===== config.mk =====
export PLATFORM = asap7
export DESIGN_NAME = io_bus_arbiter_flat
export DESIGN_NICKNAME = d
export VERILOG_FILES = /design/src/rtl/io_bus_arbiter_if.sv /design/src/rtl/io_bus_arbiter.sv /design/src/flat_wrapper.sv
export SDC_FILE = /design/constraint.sdc
export NUM_CORES = 1
export LEC_CHECK = 0
export BUFFER_PORTS_ARGS = -buffer_cell BUFx2_ASAP7_75t_R
export CAP_MARGIN = 10
export CORE_ASPECT_RATIO = 2
export CORE_UTILIZATION = 49
export CORNER = BC
export DETAILED_ROUTE_END_ITERATION = 6
export PLACE_DENSITY_LB_ADDON = 0.08
export SYNTH_ARGS = -nofsm -noshare
export SYNTH_HDL_FRONTEND = slang
export SYNTH_SLANG_ARGS = --single-unit

===== constraint.sdc =====
# times in ps, capacitances in fF
create_clock -name clk_i -period 285 [get_ports clk_i]
set_clock_uncertainty 5 [all_clocks]
set_input_delay 28.5 -clock clk_i [delete_from_list [all_inputs] [get_ports clk_i]]
set_output_delay 28.5 -clock clk_i [all_outputs]
set_load 1 [all_outputs]

===== src/rtl/io_bus_arbiter_if.sv =====
// Bus bundle between the requesters, the arbiter and the downstream I/O slave port.
// The arbiter uses the master view; requesters and downstream slave models use the slave view.
interface io_bus_arbiter_if #(
   parameter int NREQ = 4
);
   logic [NREQ-1:0]      req_cyc_i;
   logic [NREQ-1:0]      req_stb_i;
   logic [NREQ-1:0]      req_we_i;
   logic [4*NREQ-1:0]    req_sel_i;
   logic [32*NREQ-1:0]   req_adr_i;
   logic [32*NREQ-1:0]   req_dat_i;
   logic [NREQ-1:0]      req_ack_o;
   logic [NREQ-1:0]      req_err_o;
   logic [31:0]          req_dat_o;
   logic                 m_cyc_o;
   logic                 m_stb_o;
   logic                 m_we_o;
   logic [3:0]           m_sel_o;
   logic [31:0]          m_adr_o;
   logic [31:0]          m_dat_o;
   logic                 m_ack_i;
   logic [31:0]          m_dat_i;
   logic [NREQ-1:0]      grant_o;
   logic                 timeout_o;

   modport master (
      input  req_cyc_i, req_stb_i, req_we_i, req_sel_i, req_adr_i, req_dat_i,
      input  m_ack_i, m_dat_i,
      output req_ack_o, req_err_o, req_dat_o,
      output m_cyc_o, m_stb_o, m_we_o, m_sel_o, m_adr_o, m_dat_o,
      output grant_o, timeout_o
   );

   modport slave (
      output req_cyc_i, req_stb_i, req_we_i, req_sel_i, req_adr_i, req_dat_i,
      output m_ack_i, m_dat_i,
      input  req_ack_o, req_err_o, req_dat_o,
      input  m_cyc_o, m_stb_o, m_we_o, m_sel_o, m_adr_o, m_dat_o,
      input  grant_o, timeout_o
   );
endinterface


===== src/rtl/io_bus_arbiter.sv =====
// Round-robin Wishbone-classic arbiter for the I/O bridge slave port, with locked
// read-modify-write support and a watchdog that turns hung accesses into error responses.
module io_bus_arbiter #(
   parameter int          NREQ     = 4,
   parameter int          TIMEOUT  = 1023,
   parameter logic [31:0] ERR_DATA = 32'hDEADDEAD
) (
   input  logic               clk_i,
   input  logic               rst_i,
   io_bus_arbiter_if.master   bus,
   output logic [1:0]         state_o
);
   localparam int IW = (NREQ > 1) ? $clog2(NREQ) : 1;
   localparam int CW = $clog2(TIMEOUT + 1);

   typedef enum logic [1:0] {IDLE, BUS, ACK, LOCK} state_e;

   // Handshake: a requester asks for the bus while cyc & stb are high; it owns the result
   // once ack or err rises for its index, and must drop stb to let the arbiter move on.
   state_e            state_q, state_d;
   logic [IW-1:0]     last_q, last_d;
   logic [IW-1:0]     owner_q, owner_d;
   logic [NREQ-1:0]   grant_q, grant_d;
   logic [CW-1:0]     cnt_q, cnt_d;
   logic              m_cyc_q, m_cyc_d, m_stb_q, m_stb_d, m_we_q, m_we_d;
   logic [3:0]        m_sel_q, m_sel_d;
   logic [31:0]       m_adr_q, m_adr_d, m_dat_q, m_dat_d;
   logic [NREQ-1:0]   ack_q, ack_d, err_q, err_d;
   logic [31:0]       rdat_q, rdat_d;
   logic              tmo_q, tmo_d;

   logic [NREQ-1:0]   req_vec;
   logic              win_vld;
   logic [IW-1:0]     win_idx, cand;
   int                j;
   logic              issue;
   logic [IW-1:0]     issue_idx;

   assign req_vec = bus.req_cyc_i & bus.req_stb_i;

   // Rotating search starting just after the previous owner.
   always_comb begin
      win_vld = 1'b0;
      win_idx = '0;
      j       = 0;
      cand    = '0;
      for (int i = 0; i < NREQ; i++) begin
         j    = (int'(last_q) + 1 + i) % NREQ;
         cand = IW'(j);
         if (!win_vld && req_vec[cand]) begin
            win_vld = 1'b1;
            win_idx = cand;
         end
      end
   end

   always_comb begin
      state_d   = state_q;
      last_d    = last_q;
      owner_d   = owner_q;
      grant_d   = grant_q;
      cnt_d     = cnt_q;
      m_cyc_d   = m_cyc_q;
      m_stb_d   = m_stb_q;
      m_we_d    = m_we_q;
      m_sel_d   = m_sel_q;
      m_adr_d   = m_adr_q;
      m_dat_d   = m_dat_q;
      ack_d     = ack_q;
      err_d     = err_q;
      rdat_d    = rdat_q;
      tmo_d     = 1'b0;
      issue     = 1'b0;
      issue_idx = owner_q;

      case (state_q)
         IDLE: begin
            // A stale ack still high from the last access must not leak into a new one.
            if (win_vld && !bus.m_ack_i) begin
               issue     = 1'b1;
               issue_idx = win_idx;
            end
         end
         BUS: begin
            if (cnt_q != {CW{1'b1}}) cnt_d = cnt_q + 1'b1;
            if (bus.m_ack_i || (cnt_q == CW'(TIMEOUT - 1)) || !bus.req_cyc_i[owner_q]) begin
               m_cyc_d = 1'b0;
               m_stb_d = 1'b0;
               m_we_d  = 1'b0;
               m_sel_d = '0;
               m_adr_d = '0;
               m_dat_d = '0;
            end
            if (bus.m_ack_i) begin
               rdat_d  = bus.m_dat_i;
               ack_d   = grant_q;
               state_d = ACK;
            end else if (cnt_q == CW'(TIMEOUT - 1)) begin
               rdat_d  = ERR_DATA;
               err_d   = grant_q;
               tmo_d   = 1'b1;
               state_d = ACK;
            end else if (!bus.req_cyc_i[owner_q]) begin
               grant_d = '0;
               last_d  = owner_q;
               state_d = IDLE;
            end
         end
         ACK: begin
            if (!bus.req_stb_i[owner_q]) begin
               ack_d  = '0;
               err_d  = '0;
               rdat_d = '0;
               if (bus.req_cyc_i[owner_q]) begin
                  state_d = LOCK;
               end else begin
                  grant_d = '0;
                  last_d  = owner_q;
                  state_d = IDLE;
               end
            end
         end
         LOCK: begin
            if (!bus.req_cyc_i[owner_q]) begin
               grant_d = '0;
               last_d  = owner_q;
               state_d = IDLE;
            end else if (bus.req_stb_i[owner_q]) begin
               issue = 1'b1;
            end
         end
         default: state_d = IDLE;
      endcase

      if (issue) begin
         m_cyc_d = 1'b1;
         m_stb_d = 1'b1;
         m_we_d  = bus.req_we_i[issue_idx];
         m_sel_d = bus.req_sel_i[4*int'(issue_idx) +: 4];
         m_adr_d = bus.req_adr_i[32*int'(issue_idx) +: 32];
         m_dat_d = bus.req_dat_i[32*int'(issue_idx) +: 32];
         owner_d = issue_idx;
         grant_d = NREQ'(1) << issue_idx;
         cnt_d   = '0;
         state_d = BUS;
      end
   end

   always_ff @(posedge clk_i) begin
      if (rst_i) begin
         state_q <= IDLE;
         last_q  <= IW'(NREQ - 1);
         owner_q <= '0;
         grant_q <= '0;
         cnt_q   <= '0;
         m_cyc_q <= 1'b0;
         m_stb_q <= 1'b0;
         m_we_q  <= 1'b0;
         m_sel_q <= '0;
         m_adr_q <= '0;
         m_dat_q <= '0;
         ack_q   <= '0;
         err_q   <= '0;
         rdat_q  <= '0;
         tmo_q   <= 1'b0;
      end else begin
         state_q <= state_d;
         last_q  <= last_d;
         owner_q <= owner_d;
         grant_q <= grant_d;
         cnt_q   <= cnt_d;
         m_cyc_q <= m_cyc_d;
         m_stb_q <= m_stb_d;
         m_we_q  <= m_we_d;
         m_sel_q <= m_sel_d;
         m_adr_q <= m_adr_d;
         m_dat_q <= m_dat_d;
         ack_q   <= ack_d;
         err_q   <= err_d;
         rdat_q  <= rdat_d;
         tmo_q   <= tmo_d;
      end
   end

   assign bus.req_ack_o = ack_q;
   assign bus.req_err_o = err_q;
   assign bus.req_dat_o = rdat_q;
   assign bus.m_cyc_o   = m_cyc_q;
   assign bus.m_stb_o   = m_stb_q;
   assign bus.m_we_o    = m_we_q;
   assign bus.m_sel_o   = m_sel_q;
   assign bus.m_adr_o   = m_adr_q;
   assign bus.m_dat_o   = m_dat_q;
   assign bus.grant_o   = grant_q;
   assign bus.timeout_o = tmo_q;
   assign state_o       = state_q;
endmodule


===== src/flat_wrapper.sv =====
// flat-port wrapper written by rule: the top's interface ports become plain ports
module io_bus_arbiter_flat 
#(
   parameter int          NREQ     = 4,
   parameter int          TIMEOUT  = 1023,
   parameter logic [31:0] ERR_DATA = 32'hDEADDEAD
)
  (clk_i, rst_i, state_o, bus_req_cyc_i, bus_req_stb_i, bus_req_we_i, bus_req_sel_i, bus_req_adr_i, bus_req_dat_i, bus_m_ack_i, bus_m_dat_i, bus_req_ack_o, bus_req_err_o, bus_req_dat_o, bus_m_cyc_o, bus_m_stb_o, bus_m_we_o, bus_m_sel_o, bus_m_adr_o, bus_m_dat_o, bus_grant_o, bus_timeout_o);
  io_bus_arbiter_if #(.NREQ(NREQ)) bus_i ();
  input  logic clk_i;
  input  logic rst_i;
  output logic [1:0] state_o;
  input wire logic [$bits(bus_i.req_cyc_i)-1:0] bus_req_cyc_i;
  input wire logic [$bits(bus_i.req_stb_i)-1:0] bus_req_stb_i;
  input wire logic [$bits(bus_i.req_we_i)-1:0] bus_req_we_i;
  input wire logic [$bits(bus_i.req_sel_i)-1:0] bus_req_sel_i;
  input wire logic [$bits(bus_i.req_adr_i)-1:0] bus_req_adr_i;
  input wire logic [$bits(bus_i.req_dat_i)-1:0] bus_req_dat_i;
  input wire logic [$bits(bus_i.m_ack_i)-1:0] bus_m_ack_i;
  input wire logic [$bits(bus_i.m_dat_i)-1:0] bus_m_dat_i;
  output wire logic [$bits(bus_i.req_ack_o)-1:0] bus_req_ack_o;
  output wire logic [$bits(bus_i.req_err_o)-1:0] bus_req_err_o;
  output wire logic [$bits(bus_i.req_dat_o)-1:0] bus_req_dat_o;
  output wire logic [$bits(bus_i.m_cyc_o)-1:0] bus_m_cyc_o;
  output wire logic [$bits(bus_i.m_stb_o)-1:0] bus_m_stb_o;
  output wire logic [$bits(bus_i.m_we_o)-1:0] bus_m_we_o;
  output wire logic [$bits(bus_i.m_sel_o)-1:0] bus_m_sel_o;
  output wire logic [$bits(bus_i.m_adr_o)-1:0] bus_m_adr_o;
  output wire logic [$bits(bus_i.m_dat_o)-1:0] bus_m_dat_o;
  output wire logic [$bits(bus_i.grant_o)-1:0] bus_grant_o;
  output wire logic [$bits(bus_i.timeout_o)-1:0] bus_timeout_o;
  assign bus_i.req_cyc_i = bus_req_cyc_i;
  assign bus_i.req_stb_i = bus_req_stb_i;
  assign bus_i.req_we_i = bus_req_we_i;
  assign bus_i.req_sel_i = bus_req_sel_i;
  assign bus_i.req_adr_i = bus_req_adr_i;
  assign bus_i.req_dat_i = bus_req_dat_i;
  assign bus_i.m_ack_i = bus_m_ack_i;
  assign bus_i.m_dat_i = bus_m_dat_i;
  assign bus_req_ack_o = bus_i.req_ack_o;
  assign bus_req_err_o = bus_i.req_err_o;
  assign bus_req_dat_o = bus_i.req_dat_o;
  assign bus_m_cyc_o = bus_i.m_cyc_o;
  assign bus_m_stb_o = bus_i.m_stb_o;
  assign bus_m_we_o = bus_i.m_we_o;
  assign bus_m_sel_o = bus_i.m_sel_o;
  assign bus_m_adr_o = bus_i.m_adr_o;
  assign bus_m_dat_o = bus_i.m_dat_o;
  assign bus_grant_o = bus_i.grant_o;
  assign bus_timeout_o = bus_i.timeout_o;
  io_bus_arbiter #(.NREQ(NREQ), .TIMEOUT(TIMEOUT), .ERR_DATA(ERR_DATA)) u_core (.clk_i(clk_i), .rst_i(rst_i), .bus(bus_i), .state_o(state_o));
endmodule

# Yosys cells after proc, flatten, opt, wreduce, memory -nomap -nowiden
# Cells that the tools add are included.
[classes] add_sub_neg=5 n_mul=0 n_div=0 order_cmp=6 eq_ne=14 n_shift=4 mux=68 n_bitwise=2 n_reduce_logical=28
[op_table] cell="128-bit by 8-bit variable part select with 32-bit output" count=2
[op_table] cell="32-bit two-way mux" count=7
[op_table] cell="32-bit case mux with 2 select lines" count=1
[op_table] cell="4-bit two-way mux" count=12
[op_table] cell="2-bit two-way mux" count=15
[op_table] cell="1-bit two-way mux" count=20
[op_table] cell="2-bit by 3-bit < comparator with 1-bit output, second input constant" count=6
[op_table] cell="4-bit case mux with 2 select lines" count=2
[op_table] cell="16-bit by 5-bit variable part select with 4-bit output" count=1
[op_table] cell="1-bit binary-select mux with 2-bit select" count=7
[op_table] cell="3-bit by 2-bit inequality test with 1-bit output, second input constant" count=4
[op_table] cell="2-bit case mux with 3 select lines" count=2
[op_table] cell="4-bit case mux with 3 select lines" count=1
[op_table] cell="4-bit AND reduction" count=3
[op_table] cell="10-bit by 1-bit adder with 10-bit output, second input constant" count=1
[op_table] cell="10-bit equality test, second input constant" count=1
[op_table] cell="10-bit inequality test, second input constant" count=1
[op_table] cell="2-bit inequality test, second input constant" count=4
[op_table] cell="2-bit AND reduction" count=4
[op_table] cell="3-bit AND reduction" count=2
[op_table] cell="2-bit nonzero test" count=3
[op_table] cell="1-bit logical NOT" count=5
[op_table] cell="2-bit by 1-bit adder with 2-bit output, second input constant" count=2
[op_table] cell="2-bit adder, second input constant" count=2
[op_table] cell="other kinds (14)" count=19
[word_totals] ff_bits=131 latch_bits=0 mem_bits_rw=0 rom_bits=0 inputBits=319 output_inout_bits=118 mem_count=0

# Depth between registers and ports, before layout
# Gate-level depths: netlist of run 1.
[depth] ltp_word=19 depth_mapped=10

# Least setup slack after synthesis of run 1
# No wires, ideal clock.
[synth_timing] path_type="register to register" from="reg u_core.owner_q[1]" to="reg u_core.m_dat_q[24] (netlist: u_core.bus.m_dat_o[24])" setup_ps=15.3 arrival_ps=241.7 required_ps=264.7 slack_ps=23.0 stages_incl_launch_ff=11 synth_period_minus_slack_ps=262.0 path_cell_list="DFFHQNx1 -> BUFx6f -> NAND2x1 -> OA211x2 -> OR5x1 -> OAI21x1 -> AND2x4 -> OA211x2 -> BUFx6f -> BUFx6f -> AO221x2"
[synth_between] elab_chain_cells=7 elab_cells_between_ends=16 cone_classes="shift (1); mux (10); reduce/logical (5)"
[synth_lines] item="from (decl)" line="io_bus_arbiter.sv:22" source="logic [IW-1:0] owner_q, owner_d;"
[synth_lines] item="from (signal assigned)" line="io_bus_arbiter.sv:169" source="owner_q <= owner_d;"
[synth_lines] item="parallel branches: the longest is 7 deep, another holds 128-bit by 8-bit variable part select with 32-bit output"
[synth_lines] item="to (signal assigned)" line="io_bus_arbiter.sv:177" source="m_dat_q <= m_dat_d;"
[synth_lines] item="to (decl)" line="io_bus_arbiter.sv:27" source="logic [31:0] m_adr_q, m_adr_d, m_dat_q, m_dat_d;"
# Parallel ways; which one is timed is not known. The select of a mux whose other input is x is not followed.
# A chain may end at the register's enable or synchronous reset.

# Worst setup path in the final report of run 1
[layout_timing] from="reg u_core.cnt_q[5]" to="reg u_core.rdat_q[7] (netlist: u_core.bus.req_dat_o[7])"
[layout_between] elab_chain_cells=3
[layout_lines] item="from (decl)" line="io_bus_arbiter.sv:24" source="logic [CW-1:0] cnt_q, cnt_d;"
[layout_lines] item="from (signal assigned)" line="io_bus_arbiter.sv:171" source="cnt_q <= cnt_d;"
[layout_lines] item="10-bit equality test" line="io_bus_arbiter.sv:98" source="end else if (cnt_q == CW'(TIMEOUT - 1)) begin"
[layout_lines] item="3-bit by 2-bit inequality test with 1-bit output (no source line)"
[layout_lines] item="3-bit AND reduction (no source line)"
[layout_lines] item="to (signal assigned)" line="io_bus_arbiter.sv:180" source="rdat_q <= rdat_d;"
[layout_lines] item="to (decl)" line="io_bus_arbiter.sv:29" source="logic [31:0] rdat_q, rdat_d;"
# No other way between the ends.

==> reports/results.ini, run 1 <==
[logic_synthesis]
synthesis.area_um2=117
synthXorXnorAreaFrac_pct=0.137
syn_avg_cell_area_um2=0.117
yosysTopAreaCell=DFFHQNx1
yosysUniqueCellTypes=34
yosys.area_share.adder_pct=0
ys_async_sr_fraction_pct=0
ys_warn_count=1
postSynthCellCount=997
ys_seq_area_share_pct=32.7
synth_seq_cells=131
synth.top_cell.area_share_pct=32.7
syn-num-nets=1316
synth-simple-area-share_pct=25.7
synth_comb_area_leader=compound AO/OA/AOI/OAI gates
ys.flop_type=DFFHQNx1
synth_compound_area_share_pct=31.2
synth_area_leaders=DFFHQNx1 33%, AND2x2 17%, OA211x2 8.1%

[clock_network]
cts_num_sinks=131
cts_buffers=17
clk_pin_slew_ps=10
cts_tree=done
postCtsSetupBuffers=0
cts.path.max_buffers=2
htreeDepth=4
root_buffer=BUFx8
clk_latency_ps=59

[power]
intPower_w=0.00192
power_w=0.00262
p_per_area_nw_per_um2=15700
power.share.combinational_pct=29.1
clkPwrFrac_pct=39.5
swShare_pct=26.7
switching_power_w=0.000698
p_seq_share_pct=31.4
leakagePower_nw=113
ir_drop_uv=9380

[sta]
relSlewSlack_pct=66.9
final_hold_viol_count=0
worst_pin_slew_ps=106
finalCritPeriodShare_pct=97.6
tns_ps=0
max_freq_ghz=3.59
drv_slew=0
finalSetupViolCount=0
rsz0062_at_grt=no
fin_crit_ps=278
setup_ws_ps=6.83

[outcome]
outcome=finished, final reports clean

[floorplanning]
core_area_um2=234
start_util_pct=49.9
die_area_um2=308
dieWidth_um=12.9
rows=80
ios=437
chipHeight_um=23.9

[drt]
viasPerCell=6.77
drt-m2-wl_um=1160
dr.pass1.iters=5
top_layer_used=M5
dr_wl_m4_um=518
num_vias=11463
drtAntennaViolNets=0
avgRoutedWirePerCell_um=2.21
drc=0
drtIter0Drc=301
routed_wl_um=3740
wl_m3_um=1740

[finish]
fin_util_pct=71.0
fillers=1292
layoutNonFillerInstCount=1692
layout_commonest_cell=BUFx2
final_cell_mix=558 x BUFx2, 224 x AND2x2, 132 x INVx1, 130 x DFFHQNx1, 81 x OA211x2
layout-drive-gt1-share_pct=64.8
areaGrowthSynthToFinish_pct=42.3
insertedDiodeCount=0
nNetsFinal=1838

[critical_path]
reg2reg_slack_ps=7
crit_path_end_kind=flip-flop
max_stage_delay_ps=47
crit_buf_inv=2
critPathLaunchType=flip-flop
cpLargestDelayFamily=simple AND/OR/NAND/NOR gates
cp_max_fo=22
cp_cell_sequence=OR4x1, OR5x1, AO21x1, INVx2, BUFx3, OAI21x1, OA21x2, NOR2x1
cp.required_ps=326
slowest_stage=OR5x1
worst-setup-path-type=reg2reg
cp_data_arrival_time_ps=319

[global_route]
gr-total-overflow=0
grt_max_degree=75
grt_use_total_pct=14.2
grt_pass1_vias=10851
grt_pass1_wl_um=5520

[placement]
numPortBuffers=436
routabilityCongestion=0.562
pre_cts_ws_ps=7.80
dp_cells=1541
dp_hpwl_um=2800

[hold_path]
hp-class=in2reg

[flow_run]
max-cap-violations=0

## timing repair
| action | in CTS | in global routing |
|---|---|---|
| hold buffers | 119 | 0 |
| hold endpoints to repair | 103 | 0 |
| endpoints found under the setup margin | 0 | 2 |
| gates resized for setup | 0 | 1 |
## path summary, 6_finish.rpt
| check | start | end | cells past startpoint |
|---|---|---|---|
| hold reg to reg | u_core.cnt_q[9] | u_core.cnt_q[9] | 1 |
| setup reg to reg | u_core.cnt_q[5] | u_core.bus.req_dat_o[7] | 8 |
| hold / removal | bus_m_dat_i[23] | u_core.bus.req_dat_o[23] | 5 |
| setup / recovery | u_core.cnt_q[5] | u_core.bus.req_dat_o[7] | 8 |
## metal layers
metal	vias to the layer above	track usage (%)
M1	4442	-
M2	5785	27.2
M3	964	28.7
M4	272	6.66
M5	0	7.37
M6	0	0
M7	-	0
## flip-flops by register name (all words and copies together) (netlist names)
signal,cells
u_core.cnt_q,10
u_core.bus.m_we_o,1
u_core.owner_q,2
u_core.last_q,2
u_core.bus.timeout_o,1
u_core.bus.m_dat_o,32
u_core.state_o,2
u_core.bus.req_dat_o,32
u_core.bus.m_adr_o,32
u_core.bus.grant_o,4
u_core.bus.req_ack_o,4
u_core.bus.m_sel_o,4
u_core.bus.req_err_o,4
u_core.bus.m_cyc_o,1
## power by group through the flow
stage / registers [W] / clock network [W] / logic, W
floorplan: 0.000835 / 0 / 0.000518
global placement: 0.000839 / 0 / 0.000716
detailed placement: 0.000839 / 0 / 0.000720
CTS: 0.000821 / 0.00104 / 0.000759
global route: 0.000822 / 0.00106 / 0.000791
finish: 0.000821 / 0.00103 / 0.000761
## worst register-to-register path, delay by kind of cell, from the launching register on
| family | cells | stage delay (ps) |
|---|---|---|
| simple gates | 3 | 92 |
| compound gates | 3 | 82 |
| flops | 1 | 44 |
| buf+inv | 2 | 41 |
## kinds of logic after synthesis
kind of cell | Yosys count
DFF | 131
AOI/OAI and AO/OA | 313
and+or+nand+nor | 340
buffers and inverters | 212
xor gates and xnor gates | 1
## metrics by stage
step | instance area, um2 | hold WS (ps)
6_report | 166 | 2.57
5_1_grt | 166 | 1.15
4_1_cts | 166 | 0.0434
3_5_place_dp | 150 | 33.1
3_3_place_gp | 150 | 32.6
2_1_floorplan | 117 | 27.2
## cell type report
class / count / area, um2 / area share [%]
Sequential cell: 131 / 38.2 / 23.0
Tap cell: 160 / 4.67 / 2.80
Multi-Input combinational cell: 654 / 66.8 / 40.1
Clock inverter: 5 / 0.394 / 0.236
Inverter: 133 / 5.83 / 3.50
Timing Repair Buffer: 582 / 43.6 / 26.2
Clock buffer: 27 / 7.01 / 4.21
## synthesized netlist by cell type, drive strengths merged, types with 9 or more instances
master	number
OA21	46
OR3	13
INV	133
AND2	225
AO21	73
NOR2	40
OA211	81
DFFHQN	131
NAND2	20
BUF	79
AND3	22
OAI21	26
OR2	9
AO221	70
Note: power is estimated with default switching activity, not from simulation.
==> inputs of run 2 (changes only) <==
Settings changed: ABC_AREA set to 1, CORE_UTILIZATION 49 to 50, PLACE_DENSITY_LB_ADDON 0.08 to 0.25.
==> run 2 against run 1 <==
Effect of this change:
- the run now ends with setup timing unresolved
- final cell count is 31% higher
- hold slack worse by 0.54 ps
- flip-flop and latch count stayed put
- wire length is 36% higher
- die area is 18% higher
- maximum frequency is 3.0% lower
- critical endpoint is now u_core.bus.m_dat_o[0]
- highest routed layer is now M7
==> reports/results.ini, run 2 <==
[outcome]
outcome=complete, but fails checks
violations=setup timing

[clock_network]
root_buffer=BUFx8
clk_pin_slew_ps=9  ; about the same
cts_num_sinks=131  ; unchanged
htreeDepth=4  ; unchanged
clk_latency_ps=60  ; about the same
cts_buffers=17  ; unchanged
cts.path.max_buffers=2  ; unchanged
cts_tree=done

[logic_synthesis]
postSynthCellCount=1288  ; +29%
synthXorXnorAreaFrac_pct=0.447  ; +0.31 points
synthesis.area_um2=144  ; +23%
yosys.area_share.adder_pct=0  ; unchanged
syn-num-nets=1607  ; +22%
synth.top_cell.area_share_pct=26.6  ; -6.0 points
yosysTopAreaCell=DFFHQNx1
ys_warn_count=1  ; unchanged
synth_comb_area_leader=compound AO/OA/AOI/OAI gates
synth-simple-area-share_pct=27.3  ; +1.6 points
syn_avg_cell_area_um2=0.111  ; -5.0%
synth_area_leaders=DFFHQNx1 27%, NAND2x1 23%, AOI21x1 19%
ys_seq_area_share_pct=26.6  ; -6.0 points
ys_async_sr_fraction_pct=0  ; unchanged
synth_compound_area_share_pct=34.9  ; +3.7 points
yosysUniqueCellTypes=25  ; -26%
synthTopCellsByCount=375 x NAND2x1, 232 x AOI21x1, 167 x INVx1, 131 x DFFHQNx1, 97 x OAI21x1
synth_seq_cells=131  ; unchanged
ys.flop_type=DFFHQNx1
yosys.cell_count.top_type=NAND2x1

[critical_path]
cp_cell_sequence=BUFx6f, AOI21x1, BUFx6f, NOR2x1, NOR2x1, AOI21x1, BUFx3, OAI21x1, OAI21x1, BUFx6f, BUFx6f, BUFx4f, NAND2x1, AOI21x1, OAI21x1, AOI21x1
critPathLaunchType=flip-flop
cp_data_arrival_time_ps=325  ; +7 ps
max_stage_delay_ps=38  ; -9 ps
cp_max_fo=8  ; -64%
reg2reg_slack_ps=-2  ; -9 ps
crit_path_end_kind=flip-flop
slowest_stage=DFFHQNx1
crit_buf_inv=6  ; +4
cp.required_ps=324  ; -2 ps
worst-setup-path-type=reg2reg
cpLargestDelayFamily=buffers and inverters

[sta]
finalCritPeriodShare_pct=101  ; +3.0 points
worst_pin_slew_ps=222  ; +116 ps
fin_crit_ps=287  ; +8.64 ps
setup_ws_ps=-1.81  ; -8.64 ps
final_hold_viol_count=0  ; unchanged
relSlewSlack_pct=30.8  ; -36 points
max_freq_ghz=3.49  ; -3.0%
rsz0062_at_grt=yes
finalSetupViolCount=8  ; +8
drv_slew=0  ; unchanged

[floorplanning]
die_area_um2=363  ; +18%
rows=88  ; +10%
core_area_um2=284  ; +21%
start_util_pct=50.6  ; +0.74 points
chipHeight_um=26.0  ; +8.9%
dieWidth_um=14.0  ; +8.2%
ios=437  ; unchanged

[finish]
final_cell_mix=720 x BUFx2, 359 x NAND2x1, 232 x AOI21x1, 164 x INVx1, 131 x DFFHQNx1
layout_commonest_cell=BUFx2
insertedDiodeCount=0  ; unchanged
areaGrowthSynthToFinish_pct=51.6
fillers=1208  ; -6.5%
fin_util_pct=76.7  ; +5.7 points
fin_area_um2=218  ; +31%
layout-drive-gt1-share_pct=47.0  ; -18 points
nNetsFinal=2347  ; +28%
ff_latch_area_um2=38.2  ; about the same
multi_input_comb_area_um2=91.0  ; +36%

[power]
leakagePower_nw=143  ; +27%
ir_drop_uv=9060  ; -3.4%
p_per_area_nw_per_um2=20200  ; +28%

[global_route]
grt_pass1_vias=14167  ; +31%
grt_max_degree=75  ; unchanged
gr-total-overflow=0  ; unchanged
grt_use_total_pct=15.6  ; +1.4 points
grt_pass1_wl_um=7190  ; +30%

[drt]
drtIter0Drc=244  ; -19%
viasPerCell=6.74  ; -0.51%
num_vias=14937  ; +30%
routed_wl_um=5110  ; +36%
drc=0  ; unchanged
avgRoutedWirePerCell_um=2.30  ; +4.1%
dr.pass1.iters=4  ; -1
drtAntennaViolNets=0  ; unchanged

[hold_path]
hp-class=in2reg

[placement]
routabilityCongestion=0.615  ; +9.5%
dp_hpwl_um=3350  ; +20%
numPortBuffers=436  ; unchanged
pre_cts_ws_ps=-1.97  ; -9.77 ps
place_area_um2=180  ; +20%

[flow_run]
max-cap-violations=0  ; unchanged

run 2: changes by cell type after synthesis, sizes merged, moves of 13 or more:
cell,change
AO21,-32
OR3,-13
AND2,-207
INV,+36
OAI21,+71
AO221,-70
BUF,+15
AOI21,+229
NAND2,+356
OA211,-47
OA21,-13
run 2: path summary, 6_finish.rpt:
kind                      startpoint                endpoint  cells after the start
setup / recovery    u_core.last_q[0]   u_core.bus.m_dat_o[0]                     16
hold / removal    bus_req_adr_i[106]  u_core.bus.m_adr_o[10]                      5
setup reg to reg    u_core.last_q[0]   u_core.bus.m_dat_o[0]                     16
hold reg to reg      u_core.cnt_q[5]         u_core.cnt_q[5]                      1
run 2: tightest hold or removal path, cell delays in order:
cell and delay (ps):
BUFx2 13, NAND2x2 8, AOI21x1 8, OAI21x1 11, AOI21x1 7
run 2: what timing repair did:
action	CTS	global route
hold buffers	282	0
setup endpoints to repair	59	71
hold endpoints to repair	79	0
resized for setup	1	96
pin swaps	2	41
setup buffers	4	15
cloned	0	17
run 2: final cells by class:
cell class                 instances  area share (%)
timing repair buffer             815            31.1
sequential                       131            17.6
tap                              176            2.36
clock inverter                     8           0.302
clock buffer                      23            3.38
inverter                         169            3.46
multi-input combinational        894            41.8
run 2: through the flow:
stage	hold slack (ps)	TNS [ps]	instances	total power (W)
global placement	35.9	0	1867	0.00284
global route	1.13	-471	2216	0.00449
finish	2.04	-5.10	2216	0.00439
detailed placement	37.2	-13.9	1867	0.00286
floorplan	34.8	0	1288	0.00239
CTS	0.199	0	2184	0.00407
run 2: report_power, final:
group          switching [W]  total (W)  internal [W]  leakage, nW
registers          0.0000340   0.000910      0.000876         21.4
logic                0.00134    0.00235       0.00101          114
clock network       0.000360    0.00113      0.000765         7.94
run 2: routing by layer:
metal	wire [um]	track usage (%)	share of wire, %
M3	2610	33.9	51
M2	1420	29.7	28
M6	4	0	0.078
M7	6	0	0.12
M5	344	6.55	6.7
M4	723	5.61	14
run 2: logic make-up after synthesis:
group / count (synthesis)
buf+inv: 263
flops: 131
compound gates: 443
xor+xnor: 4
simple gates: 447
